==> src/rtl/led_status_arbiter.sv <==
// rtl/led_status_arbiter.sv - fixed-priority owner of the RGB status LED with min hold and blink timing
module led_status_arbiter #(
    parameter int TICK_CYCLES    = 12_000,
    parameter int MIN_HOLD_TICKS = 500,
    parameter int HALF_W         = 16
) (
    input  logic              clk,
    input  logic              rst,
    input  logic [2:0]        req,
    input  logic [2:0]        color0,
    input  logic [2:0]        color1,
    input  logic [2:0]        color2,
    input  logic [HALF_W-1:0] half0,
    input  logic [HALF_W-1:0] half1,
    input  logic [HALF_W-1:0] half2,
    output logic [2:0]        grant,
    output logic              busy,
    output logic              LED_R,
    output logic              LED_G,
    output logic              LED_B
);

    localparam int PRE_W  = (TICK_CYCLES > 1) ? $clog2(TICK_CYCLES) : 1;
    localparam int HOLD_W = (MIN_HOLD_TICKS > 0) ? $clog2(MIN_HOLD_TICKS + 1) : 1;
    localparam logic [PRE_W-1:0]  PRE_MAX  = PRE_W'(TICK_CYCLES - 1);
    localparam logic [HOLD_W-1:0] HOLD_MAX = HOLD_W'(MIN_HOLD_TICKS);

    typedef enum logic {
        IDLE,
        OWN
    } state_t;

    state_t            state, state_next;
    logic [PRE_W-1:0]  presc, presc_next;
    logic [HALF_W-1:0] phase, phase_next;
    logic [HOLD_W-1:0] hold_cnt, hold_cnt_next;
    logic [2:0]        color_l, color_l_next;
    logic [HALF_W-1:0] half_l, half_l_next;
    logic              led_on, led_on_next;
    logic [2:0]        grant_next;
    logic              busy_next;
    logic              led_r_next, led_g_next, led_b_next;

    logic              tick;
    logic              hold_done;
    logic              rearb;
    logic [2:0]        winner;
    logic [2:0]        win_color;
    logic [HALF_W-1:0] win_half;

    function automatic logic [2:0] pick_highest(input logic [2:0] r);
        if (r[2])      return 3'b100;
        else if (r[1]) return 3'b010;
        else if (r[0]) return 3'b001;
        else           return 3'b000;
    endfunction

    function automatic logic [2:0] higher_than(input logic [2:0] g);
        case (g)
            3'b001:  return 3'b110;
            3'b010:  return 3'b100;
            default: return 3'b000;
        endcase
    endfunction

    always_comb begin
        winner    = pick_highest(req);
        win_color = 3'b000;
        win_half  = '0;
        case (winner)
            3'b100: begin win_color = color2; win_half = half2; end
            3'b010: begin win_color = color1; win_half = half1; end
            3'b001: begin win_color = color0; win_half = half0; end
            default: ;
        endcase
    end

    always_comb begin
        state_next    = state;
        presc_next    = presc;
        phase_next    = phase;
        hold_cnt_next = hold_cnt;
        color_l_next  = color_l;
        half_l_next   = half_l;
        led_on_next   = led_on;
        grant_next    = grant;
        busy_next     = busy;

        tick  = (state == OWN) && (presc == PRE_MAX);
        // Switch when a higher requester waits, or the owner has let go and someone else waits
        rearb = ((req & higher_than(grant)) != 3'b000) ||
                (((req & grant) == 3'b000) && (req != 3'b000));

        // Hold is judged on the post-tick count so release lands on the expiring tick edge
        if (tick && (hold_cnt != HOLD_MAX))
            hold_cnt_next = hold_cnt + 1'b1;
        hold_done = (hold_cnt_next == HOLD_MAX);

        case (state)
            IDLE: begin
                if (req != 3'b000) begin
                    state_next    = OWN;
                    grant_next    = winner;
                    busy_next     = 1'b1;
                    color_l_next  = win_color;
                    half_l_next   = win_half;
                    led_on_next   = 1'b1;
                    presc_next    = '0;
                    phase_next    = '0;
                    hold_cnt_next = '0;
                end
            end
            OWN: begin
                presc_next = tick ? '0 : presc + 1'b1;
                if (tick && (half_l != '0)) begin
                    if (phase == half_l - 1'b1) begin
                        led_on_next = ~led_on;
                        phase_next  = '0;
                    end else begin
                        phase_next  = phase + 1'b1;
                    end
                end
                if (hold_done) begin
                    if (req == 3'b000) begin
                        state_next    = IDLE;
                        grant_next    = 3'b000;
                        busy_next     = 1'b0;
                        color_l_next  = 3'b000;
                        half_l_next   = '0;
                        led_on_next   = 1'b0;
                        presc_next    = '0;
                        phase_next    = '0;
                        hold_cnt_next = '0;
                    end else if (rearb) begin
                        grant_next    = winner;
                        color_l_next  = win_color;
                        half_l_next   = win_half;
                        led_on_next   = 1'b1;
                        presc_next    = '0;
                        phase_next    = '0;
                        hold_cnt_next = '0;
                    end
                end
            end
            default: state_next = IDLE;
        endcase

        led_r_next = ~(led_on_next & color_l_next[2]);
        led_g_next = ~(led_on_next & color_l_next[1]);
        led_b_next = ~(led_on_next & color_l_next[0]);
    end

    always_ff @(posedge clk) begin
        if (rst) begin
            state    <= IDLE;
            presc    <= '0;
            phase    <= '0;
            hold_cnt <= '0;
            color_l  <= 3'b000;
            half_l   <= '0;
            led_on   <= 1'b0;
            grant    <= 3'b000;
            busy     <= 1'b0;
            LED_R    <= 1'b1;
            LED_G    <= 1'b1;
            LED_B    <= 1'b1;
        end else begin
            state    <= state_next;
            presc    <= presc_next;
            phase    <= phase_next;
            hold_cnt <= hold_cnt_next;
            color_l  <= color_l_next;
            half_l   <= half_l_next;
            led_on   <= led_on_next;
            grant    <= grant_next;
            busy     <= busy_next;
            LED_R    <= led_r_next;
            LED_G    <= led_g_next;
            LED_B    <= led_b_next;
        end
    end

endmodule

==> config.mk <==
export PLATFORM = ihp-sg13g2
export DESIGN_NAME = led_status_arbiter
export DESIGN_NICKNAME = d
export VERILOG_FILES = /design/src/rtl/led_status_arbiter.sv
export SDC_FILE = /design/constraint.sdc
export NUM_CORES = 1
export LEC_CHECK = 0
export BUFFER_PORTS_ARGS = -buffer_cell sg13g2_buf_2
export CAP_MARGIN = 20
export CORE_MARGIN = 20
export CORE_UTILIZATION = 27
export CTS_BUF_LIST = sg13g2_buf_4
export CTS_CLUSTER_DIAMETER = 150
export CTS_CLUSTER_SIZE = 5
export DETAILED_ROUTE_END_ITERATION = 8
export HOLD_SLACK_MARGIN = 0.02
export PLACE_DENSITY = 0.41
export SLEW_MARGIN = 0
export SYNTH_ARGS = -nofsm -noshare
export SYNTH_HDL_FRONTEND = slang
export SYNTH_SLANG_ARGS = --single-unit
==> constraint.sdc <==
create_clock -name clk -period 3.03 [get_ports clk]
set_input_delay 0.1515 -clock clk [delete_from_list [all_inputs] [get_ports clk]]
set_output_delay 0.1515 -clock clk [all_outputs]
set_load 0.02 [all_outputs]
== Word-level counts from Yosys, hierarchy flattened ==
Index checks and enable logic that the tools add are counted.

* Register bits: 67
* Input bits: 62
* Output and inout bits: 7
* Logic and storage cells: 106

* $add $sub $neg: 4
* Equal/unequal tests: 13
* Mux-type cells: 55
* Bitwise logic cells: 10
* Reductions and logical operators: 12

{| class="wikitable"
|+ Operators with widths
! cell !! count
|-
| $mux 16 || 10
|-
| $mux 14 || 5
|-
| $pmux 16 s2 || 2
|-
| $pmux 16 s3 || 1
|-
| $mux 9 || 5
|-
| $pmux 14 s2 || 1
|-
| $mux 3 || 9
|-
| $pmux 3 s2 || 3
|-
| $pmux 9 s2 || 1
|-
| $add 16x1->16 const B || 1
|-
| $eq 16x16->1 || 1
|-
| $reduce_bool 16->1 || 1
|-
| $sub 16x1->16 const B || 1
|-
| $add 14x1->14 const B || 1
|-
| $eq 14x14->1 const B || 1
|-
| $mux 1 || 13
|-
| $add 9x1->9 const B || 1
|-
| $eq 9x9->1 const B || 1
|-
| $ne 9x9->1 const B || 1
|-
| $pmux 3 s3 || 1
|-
| $and 3x3->3 || 2
|-
| $eq 3x1->1 const B || 2
|-
| $eq 3x2->1 const B || 2
|-
| $logic_not 3->1 || 2
|-
| 12 further kinds || 26
|}

== Logic depth before layout (Yosys ltp) ==
* Word-level depth: 11
* Mapped depth: 12
* Depth with buffers taken out: 8

== Worst setup path before layout ==
Ideal clock, no wire load.

* Path type: register -> register
* From: register presc[2]
* To: register phase[0]
* Setup time: 126 ps
* Arrival: 1463 ps
* Data required time: 2904 ps
* Slack: 1441 ps
* Stages on the path, launching flop included: 11
* Buffers on the path: 3
* Clock period less this slack: 1589 ps
* Cell sequence: dfrbpq_1 -> nand4_1 -> or4_2 -> buf_2 -> nor3_1 -> nand4_1 -> or4_1 -> buf_4 -> nand2_1 -> buf_4 -> a21oi_1

* Longest elaborated chain between the ends: 8
* Elaborated cells between the ends (all ways): 11
* Classes of those cells: eq/ne: 2; mux: 6; reduce/logical: 3

{| class="wikitable"
|+ RTL lines
! element !! RTL line !! RTL
|-
| start, declared || 34 || <nowiki>logic [PRE_W-1:0] presc, presc_next;</nowiki>
|-
| start signal, assigned || 169 || <nowiki>presc <= presc_next;</nowiki>
|-
| $eq 14x14->1 (*) || 89 || <nowiki>tick = (state == OWN) && (presc == PRE_MAX);</nowiki>
|-
| $logic_and 1x1->1 (*) || 89 ||
|-
| parallel branches: the longest is 4 deep, another holds $mux 9 || - ||
|-
| $mux 16 (*) || 123 || <nowiki>if (hold_done) begin</nowiki>
|-
| $pmux 16 s2 (*) || 99 || <nowiki>case (state)</nowiki>
|-
| end signal, assigned || 170 || <nowiki>phase <= phase_next;</nowiki>
|-
| end, declared || 35 || <nowiki>logic [HALF_W-1:0] phase, phase_next;</nowiki>
|}

Mark *: on every way between the ends.
A chain may end at the register's enable or synchronous reset.

== Worst setup path in the final report ==
* From: register presc[1]
* To: register half_l[8]

* Longest elaborated chain between the ends: 7

{| class="wikitable"
|+ RTL lines
! element !! RTL line !! RTL
|-
| $eq 14x14->1 || 89 ||
|-
| $logic_and 1x1->1 || 89 ||
|-
| $logic_and 1x1->1 || 95 || <nowiki>if (tick && (hold_cnt != HOLD_MAX))</nowiki>
|-
| $mux 9 || 95 ||
|-
| $eq 9x9->1 || 97 || <nowiki>hold_done = (hold_cnt_next == HOLD_MAX);</nowiki>
|-
| $ne 2x1->1 (no source line) || - ||
|-
| $reduce_and 3->1 (no source line) || - ||
|-
| end signal, assigned || 173 || <nowiki>half_l <= half_l_next;</nowiki>
|-
| end, declared || 38 || <nowiki>logic [HALF_W-1:0] half_l, half_l_next;</nowiki>
|}

Every way passes these cells.

==> results.txt <==
Rel. slew slack: 0.855
Final Hold Viols: 0
Die Span Y: 213 um
min Tclk post-route: 2.11 ns
Max Clock Skew: 0.00736 ns
Avg Cell Area, Syn: 15.2 sq um
worst skew pair latency: 0.29 ns
Initial Util: 0.280
R2R Setup Slk: 0.92 ns
DP Area: 8710 sq um
Critical Path, Cell by Cell: nand4_1 -> nor4_2 -> nand4_1 -> a221oi_1 -> nand2b_1 -> and2_2 -> buf_1 -> buf_1 -> nand2_2 -> a21oi_2
drt total wl: 16100 um
Layout area overhead: 12.5%
Final period util: 0.695
Via-to-Cell Ratio: 5.63
GP Congestion: 0.527
failing checks: max-fanout violations
area leader, netlist: dfrbpq_1
Crit path arrival time: 2.28 ns
CTS Buf Count: 17
Ys Warns: 1
Die Wd: 213 um
routed len/inst: 23.8 um
CP max FO: 7
CORE AREA: 28700 sq um
max-slew violation count: 0
initial DRC count: 109
Seq/Total Area, Yosys: 0.408
first-pass GRT wire length: 25800 um
worst hold start: req[2]
post-cts gate resize count: 0
Critical Path RT: 3.20 ns
WS Path Type: reg -> reg
tap cells: 0
Cell variety after synth: 40
Final ANT Viol Nets: 0
R2R Path End: half_l[8]$_SDFFE_PP0P_
most frequent cells in the layout: buf_2, dfrbpq_1, tiehi
Clock Sinks: 67
DR pass1 iterations: 4
cell leakage power: 1240 nW
synthesized area: 8040 sq um
PortBufs: 68
setup TNS: 0 ns
Post-DP HPWL: 13100 um
max incr delay on CP: 0.27 ns
Worst Tran Pin Value: 0.363 ns
postcts setup bufs: 0
Syn Inst Count: 528
top cells by area, synth: dfrbpq_1, nand2_1, xor2_1
Util after Layout: 0.316
crit start category: flip-flop
Worst Hold Path EP: grant[2]$_SDFFE_PP0P_
initial antenna violation count: 0
Synth Register Bits: 67
worst hold path class: in -> reg
largest net degree at the start of global routing: 17
deepest clock path buffer count: 2
status: finished, violations left
Synth top area share: 0.408
hold_ws: 0.0662 ns
GRT Total Usage: 0.0502
commonest non-fill, non-tap cell in the layout: buf_2
vias in the first global route: 3998
Post-Layout Inst Area: 9040 sq um
R2R cell count: 10
Inserted Diodes: 0
Reg2Reg Launch Point: presc[1]$_SDFFE_PP0P_
max_cap viols: 0
f_max: 0.475 GHz
Setup WS pre-CTS: 0.915 ns
Fillers: 1990
worst ir drop on vdd: 0.00165 V
share of cells above drive strength 1: 0.170
predominant post-synthesis flop cell: dfrbpq_1
Worst-path clk slew: 0.05 ns
endpoint class of the critical path: flip-flop
CTS tree: done
GRT Residual Overflow: 0
io pins: 69
RSZ-0062 raised after global routing: no
row cnt: 44
final net count: 727
clock root cell: buf_4
pwr/cell area: 207 nW/um^2
Setup violations, final: 0
Hold Path Stages: 3
H-tree depth: 4
full die area: 45200 sq um
final setup margin: 0.924 ns
max-fanout violation count: 1
Via Count: 3805
Residual DRC: 0
Slowest-stage cell, CP: nand4_1
-- critical path: cells and delay by family (launching register included) --
| family | cells | cell delay (ns) |
|---|---|---|
| buffers and inverters | 2 | 0.39 |
| DFF | 1 | 0.23 |
| and+or+nand+nor | 6 | 1.06 |
| AOI/OAI and AO/OA | 2 | 0.29 |
-- cell families (layout without fill, tap and decap cells) --
family	count (synthesis)	in the layout	synth area share
xor gates and xnor gates	45	45	0.0813
buffers and inverters	64	146	0.0917
other	1	67	0.000903
and+or+nand+nor	235	235	0.267
AOI/OAI and AO/OA	112	112	0.142
muxes	4	4	0.00903
DFF	67	67	0.408
-- area by class of cell --
cell class | instances | area (sq um) | share of cell area
Sequential cell | 67 | 3280 | 0.363
Clock inverter | 13 | 70.8 | 0.00783
Timing Repair Buffer | 99 | 851 | 0.0941
Tie cell | 67 | 486 | 0.0538
Multi-Input combinational cell | 396 | 4010 | 0.443
Clock buffer | 17 | 247 | 0.0273
Inverter | 17 | 96.2 | 0.0106
-- per-stage QoR --
stage / power (mW) / std cells
2_1_floorplan: 1.39 / 594
3_3_place_gp: 1.43 / 645
3_5_place_dp: 1.43 / 645
4_1_cts: 1.89 / 675
5_1_grt: 1.96 / 676
6_report: 1.87 / 676
-- cell usage after synthesis, types with 2 or more instances --
master,count
and2_1,7
or3_1,4
nor2_2,2
inv_1,15
buf_1,21
nand4_1,13
nand2_1,63
a21oi_2,10
nand2b_1,13
and4_1,5
nand3_1,23
nor3_1,17
a21oi_1,33
xnor2_1,20
a221oi_1,2
a22oi_1,24
buf_4,5
nand2_2,10
nor4_1,14
xor2_1,25
buf_8,13
a21o_1,4
or2_1,3
or4_1,2
nor3_2,2
nor2_1,34
buf_2,7
dfrbpq_1,67
inv_2,2
and3_1,5
nor2b_1,12
mux2_1,4
o21ai_1,39
nand3b_1,2
-- power breakdown --
part           internal, mW  switching, mW
Combinational        0.0786          0.107
Sequential             1.22         0.0150
Clock                 0.217          0.234
Total                  1.51          0.356
-- worst max-delay path by stage --
stage / start / end / slack, ns / depth (start not counted)
6_report: presc[1]$_SDFFE_PP0P_ / half_l[8]$_SDFFE_PP0P_ / 0.92 / 10
5_1_grt: presc[2]$_SDFFE_PP0P_ / half_l[8]$_SDFFE_PP0P_ / 0.70 / 10
4_1_cts: presc[1]$_SDFFE_PP0P_ / half_l[8]$_SDFFE_PP0P_ / 0.90 / 10
3_5_place_dp: presc[1]$_SDFFE_PP0P_ / half_l[8]$_SDFFE_PP0P_ / 0.92 / 10
3_3_place_gp: presc[1]$_SDFFE_PP0P_ / half_l[7]$_SDFFE_PP0P_ / 0.98 / 10
2_1_floorplan: presc[2]$_SDFFE_PP0P_ / phase[0]$_SDFFE_PP0P_ / 1.44 / 10
-- what timing repair did --
item / in CTS / in global routing
endpoints found under the hold margin: 0 / 1
setup endpoints to repair: 0 / 0
hold buffers: 0 / 1
-- per-layer routing --
| layer | vias up | routed length [um] | track usage |
|---|---|---|---|
| Metal5 | - | 0 | 0 |
| Metal4 | 0 | 130 | 0 |
| Metal3 | 24 | 7600 | 0.0881 |
| Metal2 | 1697 | 8340 | 0.115 |
| Metal1 | 2084 | - | - |
-- sequential cells by signal (all words and copies together) (netlist names) --
register / flops
half_l: 16
phase: 16
presc: 14
hold_cnt: 9
color_l: 3
grant: 3
LED_B: 1
LED_G: 1
LED_R: 1
busy: 1
led_on: 1
state: 1
(Power assumes the default switching activity.)
